**config.mk**
```make
export PLATFORM = ihp-sg13g2
export DESIGN_NAME = reg_file_cmd_ctrl
export DESIGN_NICKNAME = d
export VERILOG_FILES = /design/src/rtl/reg_file_cmd_ctrl_pkg.sv /design/src/rtl/reg_file_cmd_ctrl.sv
export SDC_FILE = /design/constraint.sdc
export NUM_CORES = 1
export LEC_CHECK = 0
export BUFFER_PORTS_ARGS = -buffer_cell sg13g2_buf_4
export CORE_UTILIZATION = 46
export CTS_BUF_LIST = sg13g2_buf_8
export CTS_CLUSTER_SIZE = 7
export DETAILED_ROUTE_END_ITERATION = 16
export GPL_ROUTABILITY_DRIVEN = 0
export GPL_TIMING_DRIVEN = 0
export PLACE_DENSITY = 0.78
export SYNTH_ARGS = -nofsm -noshare
export SYNTH_HDL_FRONTEND = slang
export SYNTH_SLANG_ARGS = --single-unit
```
**constraint.sdc**
```tcl
create_clock -name CLK -period 1.1 [get_ports CLK]
set_clock_uncertainty 0.1 [all_clocks]
set_input_delay 0.22 -clock CLK [delete_from_list [all_inputs] [get_ports CLK]]
set_output_delay 0.22 -clock CLK [all_outputs]
set_load 0.1 [all_outputs]
```
**src/rtl/reg_file_cmd_ctrl_pkg.sv**
```systemverilog
// rtl/reg_file_cmd_ctrl_pkg.sv - shared state encoding and command opcodes for the register file command controller
package reg_file_cmd_ctrl_pkg;

    localparam logic [7:0] C_WR_CMD = 8'hAA;
    localparam logic [7:0] C_RD_CMD = 8'hBB;

    typedef enum logic [2:0] {
        IDLE    = 3'd0,
        WR_ADDR = 3'd1,
        WR_DATA = 3'd2,
        WR_EXEC = 3'd3,
        RD_ADDR = 3'd4,
        RD_EXEC = 3'd5,
        RD_WAIT = 3'd6,
        TX_SEND = 3'd7
    } state_t;

endpackage

```
**src/rtl/reg_file_cmd_ctrl.sv**
```systemverilog
// rtl/reg_file_cmd_ctrl.sv - decodes UART RX command frames into register file accesses and returns read data to UART TX
module reg_file_cmd_ctrl
    import reg_file_cmd_ctrl_pkg::*;
#(
    parameter int                    DATA_WIDTH = 8,
    parameter int                    ADDR_WIDTH = 3,
    parameter logic [DATA_WIDTH-1:0] WR_CMD     = C_WR_CMD,
    parameter logic [DATA_WIDTH-1:0] RD_CMD     = C_RD_CMD
) (
    input  logic                  CLK,
    input  logic                  RST,
    input  logic [DATA_WIDTH-1:0] RX_P_DATA,
    input  logic                  RX_D_VLD,
    output logic                  WrEn,
    output logic                  RdEn,
    output logic [ADDR_WIDTH-1:0] Address,
    output logic [DATA_WIDTH-1:0] WrData,
    input  logic [DATA_WIDTH-1:0] RdData,
    output logic [DATA_WIDTH-1:0] TX_P_DATA,
    output logic                  TX_D_VLD,
    input  logic                  TX_READY,
    output logic                  CMD_ERR,
    output logic                  OVERRUN
);

    state_t                r_state;
    logic                  r_wr_en;
    logic                  r_rd_en;
    logic [ADDR_WIDTH-1:0] r_addr;
    logic [DATA_WIDTH-1:0] r_wr_data;
    logic [DATA_WIDTH-1:0] r_tx_data;
    logic                  r_tx_vld;
    logic                  r_cmd_err;
    logic                  r_overrun;

    state_t                w_state_nxt;
    logic                  w_wr_en_nxt;
    logic                  w_rd_en_nxt;
    logic [ADDR_WIDTH-1:0] w_addr_nxt;
    logic [DATA_WIDTH-1:0] w_wr_data_nxt;
    logic [DATA_WIDTH-1:0] w_tx_data_nxt;
    logic                  w_tx_vld_nxt;
    logic                  w_cmd_err_nxt;
    logic                  w_overrun_nxt;

    always_ff @(posedge CLK or negedge RST) begin
        if (!RST) begin
            r_state   <= IDLE;
            r_wr_en   <= 1'b0;
            r_rd_en   <= 1'b0;
            r_addr    <= '0;
            r_wr_data <= '0;
            r_tx_data <= '0;
            r_tx_vld  <= 1'b0;
            r_cmd_err <= 1'b0;
            r_overrun <= 1'b0;
        end else begin
            r_state   <= w_state_nxt;
            r_wr_en   <= w_wr_en_nxt;
            r_rd_en   <= w_rd_en_nxt;
            r_addr    <= w_addr_nxt;
            r_wr_data <= w_wr_data_nxt;
            r_tx_data <= w_tx_data_nxt;
            r_tx_vld  <= w_tx_vld_nxt;
            r_cmd_err <= w_cmd_err_nxt;
            r_overrun <= w_overrun_nxt;
        end
    end

    // Strobes are registered, so each *_EXEC state raises its enable one cycle later.
    always_comb begin
        w_state_nxt   = r_state;
        w_wr_en_nxt   = 1'b0;
        w_rd_en_nxt   = 1'b0;
        w_addr_nxt    = r_addr;
        w_wr_data_nxt = r_wr_data;
        w_tx_data_nxt = r_tx_data;
        w_tx_vld_nxt  = r_tx_vld;
        w_cmd_err_nxt = 1'b0;
        w_overrun_nxt = 1'b0;
        case (r_state)
            IDLE: begin
                if (RX_D_VLD) begin
                    if (RX_P_DATA == WR_CMD) begin
                        w_state_nxt = WR_ADDR;
                    end else if (RX_P_DATA == RD_CMD) begin
                        w_state_nxt = RD_ADDR;
                    end else begin
                        w_cmd_err_nxt = 1'b1;
                    end
                end
            end
            WR_ADDR: begin
                if (RX_D_VLD) begin
                    w_addr_nxt  = RX_P_DATA[ADDR_WIDTH-1:0];
                    w_state_nxt = WR_DATA;
                end
            end
            WR_DATA: begin
                if (RX_D_VLD) begin
                    w_wr_data_nxt = RX_P_DATA;
                    w_state_nxt   = WR_EXEC;
                end
            end
            WR_EXEC: begin
                w_wr_en_nxt   = 1'b1;
                w_overrun_nxt = RX_D_VLD;
                w_state_nxt   = IDLE;
            end
            RD_ADDR: begin
                if (RX_D_VLD) begin
                    w_addr_nxt  = RX_P_DATA[ADDR_WIDTH-1:0];
                    w_state_nxt = RD_EXEC;
                end
            end
            RD_EXEC: begin
                w_rd_en_nxt   = 1'b1;
                w_overrun_nxt = RX_D_VLD;
                w_state_nxt   = RD_WAIT;
            end
            RD_WAIT: begin
                // While RdEn is still on the bus RdData is stale; capture the cycle after.
                w_overrun_nxt = RX_D_VLD;
                if (!r_rd_en) begin
                    w_tx_data_nxt = RdData;
                    w_tx_vld_nxt  = 1'b1;
                    w_state_nxt   = TX_SEND;
                end
            end
            TX_SEND: begin
                w_overrun_nxt = RX_D_VLD;
                if (TX_READY) begin
                    w_tx_vld_nxt = 1'b0;
                    w_state_nxt  = IDLE;
                end
            end
            default: begin
                w_state_nxt = IDLE;
            end
        endcase
    end

    assign WrEn      = r_wr_en;
    assign RdEn      = r_rd_en;
    assign Address   = r_addr;
    assign WrData    = r_wr_data;
    assign TX_P_DATA = r_tx_data;
    assign TX_D_VLD  = r_tx_vld;
    assign CMD_ERR   = r_cmd_err;
    assign OVERRUN   = r_overrun;

endmodule

```
After elaboration in Yosys (flattened, before gate mapping):

Index checks and enable logic that the tools add are counted.

* register bits: 27
* bits of input ports: 20
* output and inout port bits: 24
* logic and storage cells: 54

* equal/unequal tests: 16
* muxes and demuxes: 19
* bitwise operators: 1
* reduce and logical (&&, ||, !) cells: 9

Operators by type and width (number)
* 3-bit two-way mux: 8
* 3-bit one-hot mux with 8 select lines: 1
* 8-bit == test, second input constant: 2
* 3-bit == test, second input constant: 4
* 2-bit inequality test, second input constant: 6
* 1-bit two-way mux: 9
* 7-bit AND reduction: 1
* 3-bit by 2-bit == test with 1-bit output, second input constant: 2
* 2-bit AND reduction: 3
* 4-bit OR reduction: 1
* 3-bit by 1-bit == test with 1-bit output, second input constant: 1
* 3-bit zero test: 1
* 3-bit inequality test, second input constant: 1
* 3-bit AND reduction: 1
* 1-bit one-hot mux with 2 select lines: 1
* 2-bit nonzero test: 1
* 2-bit OR reduction: 1
* 1-bit NOT: 1

Longest topological paths before layout:

Gate-level depths: netlist of the first run.

* word-level depth: 5
* depth in mapped cells: 5

Least setup slack after synthesis of the first run:

OpenSTA, ideal clock, no wires.

* kind: register to register
* from: register r_rd_en (netlist: RdEn)
* to: register r_tx_data[0] (netlist: TX_P_DATA[0])
* library setup time: 0.126 ns
* data arrival time: 0.962 ns
* path slack: -0.088 ns
* cell stages (with the launch flop): 3
* path through: dfrbpq_1 -> nor3_2 -> mux2_1

* word-level cells in the longest chain between the ends: 2

RTL lines
* start: declaration: RTL line reg_file_cmd_ctrl.sv:28 `logic r_rd_en;`
* start signal: assignment: RTL line reg_file_cmd_ctrl.sv:60 `r_rd_en <= w_rd_en_nxt;`
* 1-bit NOT (no line)
* 2-bit AND reduction (no line)
* end signal: assignment: RTL line reg_file_cmd_ctrl.sv:63 `r_tx_data <= w_tx_data_nxt;`
* end: declaration: RTL line reg_file_cmd_ctrl.sv:31 `logic [DATA_WIDTH-1:0] r_tx_data;`

Every way passes these cells.
A chain may end at the register's enable or synchronous reset.

Worst setup path after layout of the first run:

* from: register r_state[0]
* to: register r_wr_data[7] (netlist: WrData[7])

* word-level cells in the longest chain between the ends: 2

RTL lines
* start: declaration: RTL line reg_file_cmd_ctrl.sv:26 `state_t r_state;`
* start signal: assignment: RTL line reg_file_cmd_ctrl.sv:58 `r_state <= w_state_nxt;`
* 3-bit by 2-bit == test with 1-bit output: RTL line reg_file_cmd_ctrl.sv:81 `case (r_state)`
* 2-bit AND reduction (no line)
* end signal: assignment: RTL line reg_file_cmd_ctrl.sv:62 `r_wr_data <= w_wr_data_nxt;`
* end: declaration: RTL line reg_file_cmd_ctrl.sv:30 `logic [DATA_WIDTH-1:0] r_wr_data;`

Every way passes these cells.

==> impl_metrics.py, run 1 <==
metrics = {
    "die": {
        "dieWidth_um": 103,
        "ios": 44,
        "die-area_um2": 10600,
        "nWellTaps": 0,
        "rows": 17,
        "core_um2": 4350,
        "die_h_um": 103,
        "start_util_pct": 49.1,
    },
    "timing": {
        "setup_viol": 0,
        "max_freq_mhz": 960,
        "max-slew-margin-rel_pct": 90.9,
        "finalCritPeriodShare_pct": 94.7,
        "slew_violations": 0,
        "drv_fanout": 0,
        "tightest_slew_ns": 0.229,
        "rsz0062_at_grt": "false",
        "fin_crit_ns": 1.04,
        "hold_viol": 0,
    },
    "power_and_ir_drop": {
        "power_leakage_nw": 111,
        "ir_worst_vdd_v": 0.00595,
        "powerDensity_nw_per_um2": 1540,
    },
    "clocking": {
        "clk_pin_slew_ns": 0.03,
        "h-tree-depth": 2,
        "cts_buffer_depth": 2,
        "postCtsHoldBufs": 0,
        "clkSinkCount": 27,
        "cts-root-buf": "buf_8",
        "clk-insertion-delay-late_ns": 0.14,
        "cts_tree": "built",
        "cts_buffers": 5,
    },
    "yosys": {
        "synth_cell_types": 22,
        "synth_fp_nets": 110,
        "synth_simple_gate_area_share_pct": 11.5,
        "synthCells": 90,
        "yosysTopAreaCellShare_pct": 61.9,
        "synth-compound-area-share_pct": 5.18,
        "yosysWarnings": 1,
        "synthFlopType": "dfrbpq_1",
        "avgSynthCellArea_um2": 23.7,
        "yosys.area.top_type": "dfrbpq_1",
        "synth_seq_cells": 27,
        "synthTopCellsByArea": "dfrbpq_1 (62%), mux2_1 (16%), o21ai_1 (3.0%), buf_16 (2.1%), nand2_1 (2.0%)",
        "synth_area_um2": 2140,
        "synthTopCellsByCount": "dfrbpq_1 (27), mux2_1 (19), o21ai_1 (7)",
        "yosysSeqAreaShare_pct": 61.9,
        "yosysMostFrequentCell": "dfrbpq_1",
        "synth_comb_area_leader": "multiplexers",
        "synth-xor-area-share_pct": 1.36,
        "synth_mux_area_share_pct": 16.1,
    },
    "routing": {
        "wl_metal3_mm": 1.77,
        "wirelength_metal2_mm": 2.08,
        "antenna_left": 0,
        "vias": 875,
        "dr_wl_metal4_um": 95,
        "routed_wl_mm": 3.94,
        "drtPass1Iterations": 4,
        "avgRoutedWirePerCell_um": 25.8,
        "drtIter0Drc": 46,
        "drcViolationCount": 0,
        "post_drt_via_cell_ratio": 5.72,
    },
    "final_layout": {
        "layout.nets": 172,
        "area_growth_pct": 43.6,
        "antenna_cells": 0,
        "drive_gt1_share_pct": 41.8,
        "stdcell_count": 153,
        "final_util_pct": 70.6,
        "nFillCells": 187,
    },
    "place": {
        "dp_cells": 139,
        "hpwlAfterDp_mm": 3.02,
        "port_buffers": 43,
    },
    "setup_path": {
        "critical_path_class": "reg2reg",
        "crit_arrival_ns": 0.97,
        "crit_fanout": 8,
        "end_kind": "flop",
        "required_ns": 1.03,
        "cp-start-kind": "flop",
    },
    "outcome": {
        "status": "finished, final reports clean",
    },
    "grt": {
        "overflow": 0,
        "antenna_found_initial": 0,
        "grt_start_max_net_pins": 9,
        "grtUsageTotal_pct": 5.32,
        "grt_pass1_vias": 914,
        "grt_pass1_wl_mm": 6.02,
    },
    "min_path": {
        "worst_hold_path_type": "in2reg",
    },
    "run": {
        "cap_violations": 0,
    },
}
==> critical path, cell delays in order, from the launching register on <==
cell and delay, ns:
dfrbpq_2 0.21, buf_16 0.09, buf_8 0.08, nor4_2 0.16, buf_8 0.13, mux2_1 0.16
==> where the power goes <==
group	internal [W]	switching, W
Combinational	0.000726	0.00143
Sequential	0.00185	0.000157
Clock	0.000344	0.000232
==> layout make-up <==
type,instances,area [µm²],area share [%]
Clock buffer,5,118,3.84
Sequential cell,27,1330,43.3
Inverter,3,16.3,0.532
Multi-Input combinational cell,58,744,24.2
Timing Repair Buffer,55,778,25.4
Buffer,2,68.9,2.25
Clock inverter,3,16.3,0.532
==> layout by cell type (no fill, tap or decap), types with 3 or more instances in the layout <==
cell / n
buf_8: 10
nor2_1: 6
o21ai_1: 7
inv_1: 6
buf_4: 43
a21oi_1: 4
dfrbpq_1: 24
dfrbpq_2: 3
buf_1: 7
nand2_1: 4
mux2_1: 19
==> metal layers <==
metal   track usage [%]  vias to the layer above  share of wire, %
Metal5                0                        -                 0
Metal4                0                        0               2.4
Metal3             8.86                       16                45
Metal2             12.9                      397                53
Metal1                -                      462                 -
==> state kept, by name, indices dropped and copies added (netlist names) <==
signal / cells
Address: 3
CMD_ERR: 1
OVERRUN: 1
RdEn: 1
TX_D_VLD: 1
TX_P_DATA: 8
WrData: 8
WrEn: 1
r_state: 3
==> per-stage QoR <==
step           total power, W  area, µm²  worst slack (ns)  hold slack [ns]  setup TNS, ns
2_1_floorplan         0.00351       2140           0.00593            0.202              0
3_3_place_gp          0.00405       2770            -0.126            0.196          -1.37
4_1_cts               0.00470       3000           0.00848            0.124              0
5_1_grt               0.00490       3070           0.00257            0.133              0
6_report              0.00473       3070            0.0580            0.134              0
3_5_place_dp          0.00409       2810            -0.278            0.211          -5.49
==> repair_timing <==
item / CTS / global route
setup endpoints to repair: 21 / 29
pin swaps: 2 / 2
gates cloned: 0 / 0
resized for setup: 3 / 8
setup buffers: 2 / 4
==> worst paths after layout <==
kind	depth (start not counted)	to	slack [ns]	startpoint
max	5	WrData[7]	0.06	r_state[0]
min	3	CMD_ERR	0.13	RX_D_VLD
max reg2reg	5	WrData[7]	0.06	r_state[0]
min reg2reg	1	WrData[2]	0.22	WrData[2]
max in group asynchronous	4	TX_P_DATA[1]	0.11	RST
min in group asynchronous	2	r_state[1]	0.33	RST
==> logic make-up after synthesis <==
kind of cell	Yosys count
xor gates and xnor gates	2
and+or+nand+nor	25
buffers and inverters	5
muxes	19
DFF	27
AOI/OAI and AO/OA	12
(Power assumes the default switching activity.)
==> inputs of run 2 (changes only) <==
--- a/config.mk
+++ b/config.mk
@@ -6,13 +6,15 @@
 export NUM_CORES = 1
 export LEC_CHECK = 0
 export BUFFER_PORTS_ARGS = -buffer_cell sg13g2_buf_4
-export CORE_UTILIZATION = 46
+export CELL_PAD_IN_SITES_DETAIL_PLACEMENT = 1
+export CELL_PAD_IN_SITES_GLOBAL_PLACEMENT = 2
+export CORE_UTILIZATION = 32
 export CTS_BUF_LIST = sg13g2_buf_8
 export CTS_CLUSTER_SIZE = 7
 export DETAILED_ROUTE_END_ITERATION = 16
 export GPL_ROUTABILITY_DRIVEN = 0
 export GPL_TIMING_DRIVEN = 0
-export PLACE_DENSITY = 0.78
+export PLACE_DENSITY_LB_ADDON = 0.1
 export SYNTH_ARGS = -nofsm -noshare
 export SYNTH_HDL_FRONTEND = slang
 export SYNTH_SLANG_ARGS = --single-unit
==> run 2 against run 1 <==
Compared with the run above: largest power group unchanged; first-iteration DRC count shrank 63%; via count decreased by 0.46%; register-to-register slack about the same; final cell count shrank 0.65%.
==> impl_metrics.py, run 2 (synthesis gave the netlist of run 1 again) <==
metrics = {
    "outcome": {
        "status": "finished, final reports clean",
    },
    "final_layout": {
        "area_growth_pct": 43.0,
        "drive_gt1_share_pct": 42.1,
        "antenna_cells": 0,
        "final_cell_area_um2": 3060,
        "mostFrequentLayoutCells": "buf_4 (44), dfrbpq_1 (24), mux2_1 (19), buf_8 (9), buf_1 (8)",
        "layout.nets": 172,
        "layout_commonest_cell": "buf_4",
        "stdcell_count": 152,
    },
    "setup_path": {
        "path_cells": "buf_8 > buf_4 > nand2_2 > nor3_2 > buf_8 > mux2_1",
        "critical_path_class": "reg2reg",
        "required_ns": 1.02,
        "crit_buf_inv": 3,
        "slowest_stage": "dfrbpq_1",
        "cp-start-kind": "flop",
        "max_stage_delay_ns": 0.19,
        "crit_family": "buffers and inverters",
        "end_kind": "flop",
        "crit_top_cell": "buf_8",
        "crit_fanout": 8,
        "crit_arrival_ns": 0.97,
        "reg2reg_slack_ns": 0.06,
    },
    "clocking": {
        "h-tree-depth": 2,
        "cts_buffers": 5,
        "clk-insertion-delay-late_ns": 0.14,
        "cts_buffer_depth": 2,
        "clkSinkCount": 27,
        "cts_tree": "built",
        "clk_pin_slew_ns": 0.03,
        "cts-root-buf": "buf_8",
    },
    "routing": {
        "routed_wl_mm": 4.28,
        "antenna_left": 0,
        "drtIter0Drc": 17,
        "drtPass1Iterations": 4,
        "vias": 871,
        "post_drt_via_cell_ratio": 5.73,
        "drcViolationCount": 0,
        "avgRoutedWirePerCell_um": 28.2,
    },
    "grt": {
        "grt_pass1_vias": 979,
        "overflow": 0,
        "antenna_found_initial": 0,
        "grt_start_max_net_pins": 9,
        "grt_pass1_wl_mm": 6.83,
        "grtUsageTotal_pct": 4.65,
    },
    "timing": {
        "hold_ws_ns": 0.126,
        "slew_violations": 0,
        "tightest_slew_ns": 0.231,
        "finalCritPeriodShare_pct": 94.7,
        "fin_crit_ns": 1.04,
        "max-slew-margin-rel_pct": 90.8,
        "setup_viol": 0,
        "drv_fanout": 0,
        "hold_viol": 0,
        "max_freq_mhz": 960,
    },
    "place": {
        "hpwlAfterDp_mm": 3.35,
        "placed_area_um2": 2810,
        "port_buffers": 43,
        "dp_cells": 139,
    },
    "power_and_ir_drop": {
        "powerDensity_nw_per_um2": 1550,
        "p_switching_w": 0.00181,
        "p_clk_share_pct": 12.2,
        "swShare_pct": 38.4,
        "p_comb_share_pct": 45.6,
        "internal_power_w": 0.00291,
        "seqPwrFrac_pct": 42.2,
        "ir_worst_vdd_v": 0.00792,
        "p_total_w": 0.00472,
        "power_leakage_nw": 225,
    },
    "die": {
        "die_h_um": 117,
        "nWellTaps": 0,
        "start_util_pct": 33.2,
        "core_um2": 6440,
        "die-area_um2": 13600,
        "ios": 44,
        "dieWidth_um": 117,
        "rows": 21,
    },
    "run": {
        "cap_violations": 0,
    },
    "min_path": {
        "worst_hold_path_type": "in2reg",
    },
}
run 2: area by class of cell:
| class | count | area, µm² |
|---|---|---|
| multi-input combinational | 58 | 748 |
| clock buffer | 5 | 118 |
| timing repair buffer | 55 | 767 |
| inverter | 3 | 16.3 |
| sequential | 27 | 1330 |
| buffer | 2 | 68.9 |
| fill | 421 | 3380 |
| clock inverter | 2 | 10.9 |
run 2: worst paths after layout:
kind | from | end | cells past startpoint
setup / recovery | r_state[2] | TX_P_DATA[2] | 6
hold / removal | RX_D_VLD | CMD_ERR | 3
setup reg to reg | r_state[2] | TX_P_DATA[2] | 6
hold reg to reg | WrData[0] | WrData[0] | 1
max in group asynchronous | RST | TX_P_DATA[0] | 3
min in group asynchronous | RST | RdEn | 2
run 2: power groups by stage:
stage / combinational [W] / clock (W) / sequential [W]
after floorplan: 0.000408 / 0 / 0.00310
after global placement: 0.00207 / 0 / 0.00200
after detailed placement: 0.00209 / 0 / 0.00201
after CTS: 0.00214 / 0.000597 / 0.00200
after global routing: 0.00224 / 0.000635 / 0.00203
final: 0.00215 / 0.000576 / 0.00199
run 2: worst reg2reg max path: stages, from the launching register on:
cell and delay [ns]:
dfrbpq_1 0.19, buf_8 0.08, buf_4 0.11, nand2_2 0.07, nor3_2 0.11, buf_8 0.11
mux2_1 0.16
run 2: repair_timing:
action                                  CTS  global route
endpoints found under the setup margin   21            17
hold endpoints to repair                  0             0
hold buffers                              0             0
gates resized for setup                   6             4
setup buffers                             2             4
pin swaps                                 2             2
run 2: per-stage QoR:
stage                     TNS (ns)  util (%)  worst slack, ns
after detailed placement     -5.40      43.6           -0.354
after floorplan                  0         -          0.00593
after CTS                        0      46.7         0.000599
after global routing       -0.0236      47.5         -0.00723
after global placement       -2.17      42.9           -0.182
final                            0      47.5           0.0582
run 2: layer usage:
metal / track usage (%) / up-vias / routed length (µm)
Metal5: 0 / - / 0
Metal4: 0 / 0 / 34
Metal3: 7.54 / 5 / 1910
Metal2: 11.6 / 400 / 2330
Metal1: - / 466 / -
==> inputs of run 3 (changes only) <==
--- a/config.mk
+++ b/config.mk
@@ -15,6 +15,7 @@
 export GPL_ROUTABILITY_DRIVEN = 0
 export GPL_TIMING_DRIVEN = 0
 export PLACE_DENSITY_LB_ADDON = 0.1
+export REMOVE_ABC_BUFFERS = 1
 export SYNTH_ARGS = -nofsm -noshare
 export SYNTH_HDL_FRONTEND = slang
 export SYNTH_SLANG_ARGS = --single-unit
==> run 3 against run 2 <==
Compared with the run above: worst hold slack better by 0.0044 ns; register-to-register slack hardly changed; critical path depth is 1 lower; power is 2.8% lower; sequential share of layout area is 1.7 points higher; sequential cell count stayed put; largest cell class unchanged; maximum frequency is 1.1% lower; first-iteration DRC count stayed put; count of clock-buffer cells in the layout stayed put; clock power is 1% lower.
==> impl_metrics.py, run 3 (synthesis gave the netlist of run 1 again) <==
metrics = {
    "setup_path": {
        "r2r-start": "r_state[0]",
        "cp-start-kind": "flop",
        "crit_fanout": 8,
        "path_cells": "buf_2 > nand2_1 > and3_1 > or3_2 > a22oi_1",
        "required_ns": 1.01,
        "reg2reg_slack_ns": 0.05,
        "max_stage_delay_ns": 0.18,
        "end_kind": "flop",
        "critical_path_class": "reg2reg",
        "crit_arrival_ns": 0.97,
        "r2r_cells": 5,
        "slowest_stage": "dfrbpq_1",
        "reg2reg_to": "r_state[0]",
    },
    "final_layout": {
        "stdcell_count": 147,
        "mostFrequentLayoutCells": "buf_4 (43), dfrbpq_1 (27), mux2_1 (19), o21ai_1 (7), buf_8 (7)",
        "antenna_cells": 0,
        "layout.nets": 168,
        "final_util_pct": 45.5,
        "drive_gt1_share_pct": 38.8,
        "layout_commonest_cell": "buf_4",
        "area_growth_pct": 37.1,
        "final_cell_area_um2": 2930,
    },
    "die": {
        "dieWidth_um": 117,
        "rows": 21,
        "ios": 44,
        "die-area_um2": 13600,
        "core_um2": 6440,
        "nWellTaps": 0,
        "die_h_um": 117,
        "start_util_pct": 33.2,
    },
    "timing": {
        "max-slew-margin-rel_pct": 90.7,
        "fin_setup_tns_ns": 0,
        "fin_crit_ns": 1.05,
        "tightest_slew_ns": 0.234,
        "hold_viol": 0,
        "setup_viol": 0,
        "rsz0062_at_grt": "true",
        "finalCritPeriodShare_pct": 95.8,
        "max_freq_mhz": 949,
        "setup_slack_ns": 0.0463,
        "drv_fanout": 0,
        "slew_violations": 0,
    },
    "clocking": {
        "clk-insertion-delay-late_ns": 0.14,
        "cts_buffer_depth": 2,
        "cts_tree": "built",
        "clk_pin_slew_ns": 0.03,
        "clkSinkCount": 27,
        "cts_buffers": 5,
        "cts-root-buf": "buf_8",
        "h-tree-depth": 2,
    },
    "place": {
        "placed_area_um2": 2740,
        "dp_cells": 138,
        "hpwlAfterDp_mm": 3.33,
        "pre_cts_ws_ns": -0.234,
        "port_buffers": 43,
    },
    "outcome": {
        "status": "finished, final reports clean",
    },
    "routing": {
        "drtPass1Iterations": 3,
        "drcViolationCount": 0,
        "avgRoutedWirePerCell_um": 28.4,
        "post_drt_via_cell_ratio": 5.54,
        "antenna_left": 0,
        "routed_wl_mm": 4.17,
        "vias": 815,
        "drtIter0Drc": 17,
    },
    "run": {
        "cap_violations": 0,
    },
    "grt": {
        "overflow": 0,
        "antenna_found_initial": 0,
        "grt_pass1_vias": 1004,
        "grtUsageTotal_pct": 4.55,
        "grt_pass1_wl_mm": 6.64,
        "grt_start_max_net_pins": 9,
    },
    "power_and_ir_drop": {
        "power_leakage_nw": 231,
        "powerDensity_nw_per_um2": 1570,
        "ir_worst_vdd_v": 0.00864,
    },
    "min_path": {
        "worstHoldEndpoint": "CMD_ERR",
        "worst_hold_path_type": "in2reg",
        "min_from": "RX_D_VLD",
        "whs_path_depth": 3,
    },
}
run 3: report_power, final:
group          total (W)  internal, W  switching, W
Clock           0.000568     0.000338      0.000229
Sequential       0.00197      0.00184      0.000136
Combinational    0.00205     0.000634       0.00141
Total            0.00459      0.00281       0.00178
run 3: final cells by class:
type	instances	area, µm²
Timing Repair Buffer	53	735
Fill cell	419	3510
Sequential cell	27	1320
Clock buffer	5	118
Inverter	3	16.3
Multi-Input combinational cell	58	733
Clock inverter	1	5.44
run 3: worst max-delay path, delay by kind of cell, from the launching register on:
family,cells,cell delay [ns]
buffers and inverters,1,0.13
AO/OA/AOI/OAI,1,0.07
AND/OR/NAND/NOR,3,0.43
flip-flops,1,0.18
run 3: how the worst max path moves through the flow:
stage / from / endpoint / slack (ns) / cells past startpoint
after floorplan: RdEn / TX_P_DATA[0] / -0.09 / 2
after global placement: r_state[0] / WrData[7] / -0.21 / 2
after detailed placement: r_state[2] / TX_P_DATA[1] / -0.23 / 4
after CTS: r_state[0] / r_state[0] / 0.05 / 5
after global routing: r_state[0] / r_state[0] / -0.004 / 5
final: r_state[0] / r_state[0] / 0.05 / 5
run 3: what timing repair did:
action | in CTS | in global routing
pin swaps | 2 | 1
gates resized for setup | 3 | 0
gates cloned | 0 | 0
endpoints found under the setup margin | 17 | 6
hold buffers | 0 | 0
hold endpoints to repair | 0 | 0
setup buffers | 3 | 0
run 3: per-layer routing:
metal	wire [µm]	share of wire [%]	track usage, %	vias up
Metal1	-	-	-	454
Metal2	2270	54	11.1	359
Metal3	1900	46	7.54	2
Metal4	3	0.072	0	0
Metal5	0	0	0	-
run 3: metrics by stage:
| step | power [W] | hold WS [ns] |
|---|---|---|
| 6_report | 0.00459 | 0.130 |
| 4_1_cts | 0.00465 | 0.126 |
| 3_3_place_gp | 0.00400 | 0.198 |
| 3_5_place_dp | 0.00403 | 0.207 |
| 2_1_floorplan | 0.00344 | 0.202 |
| 5_1_grt | 0.00477 | 0.134 |
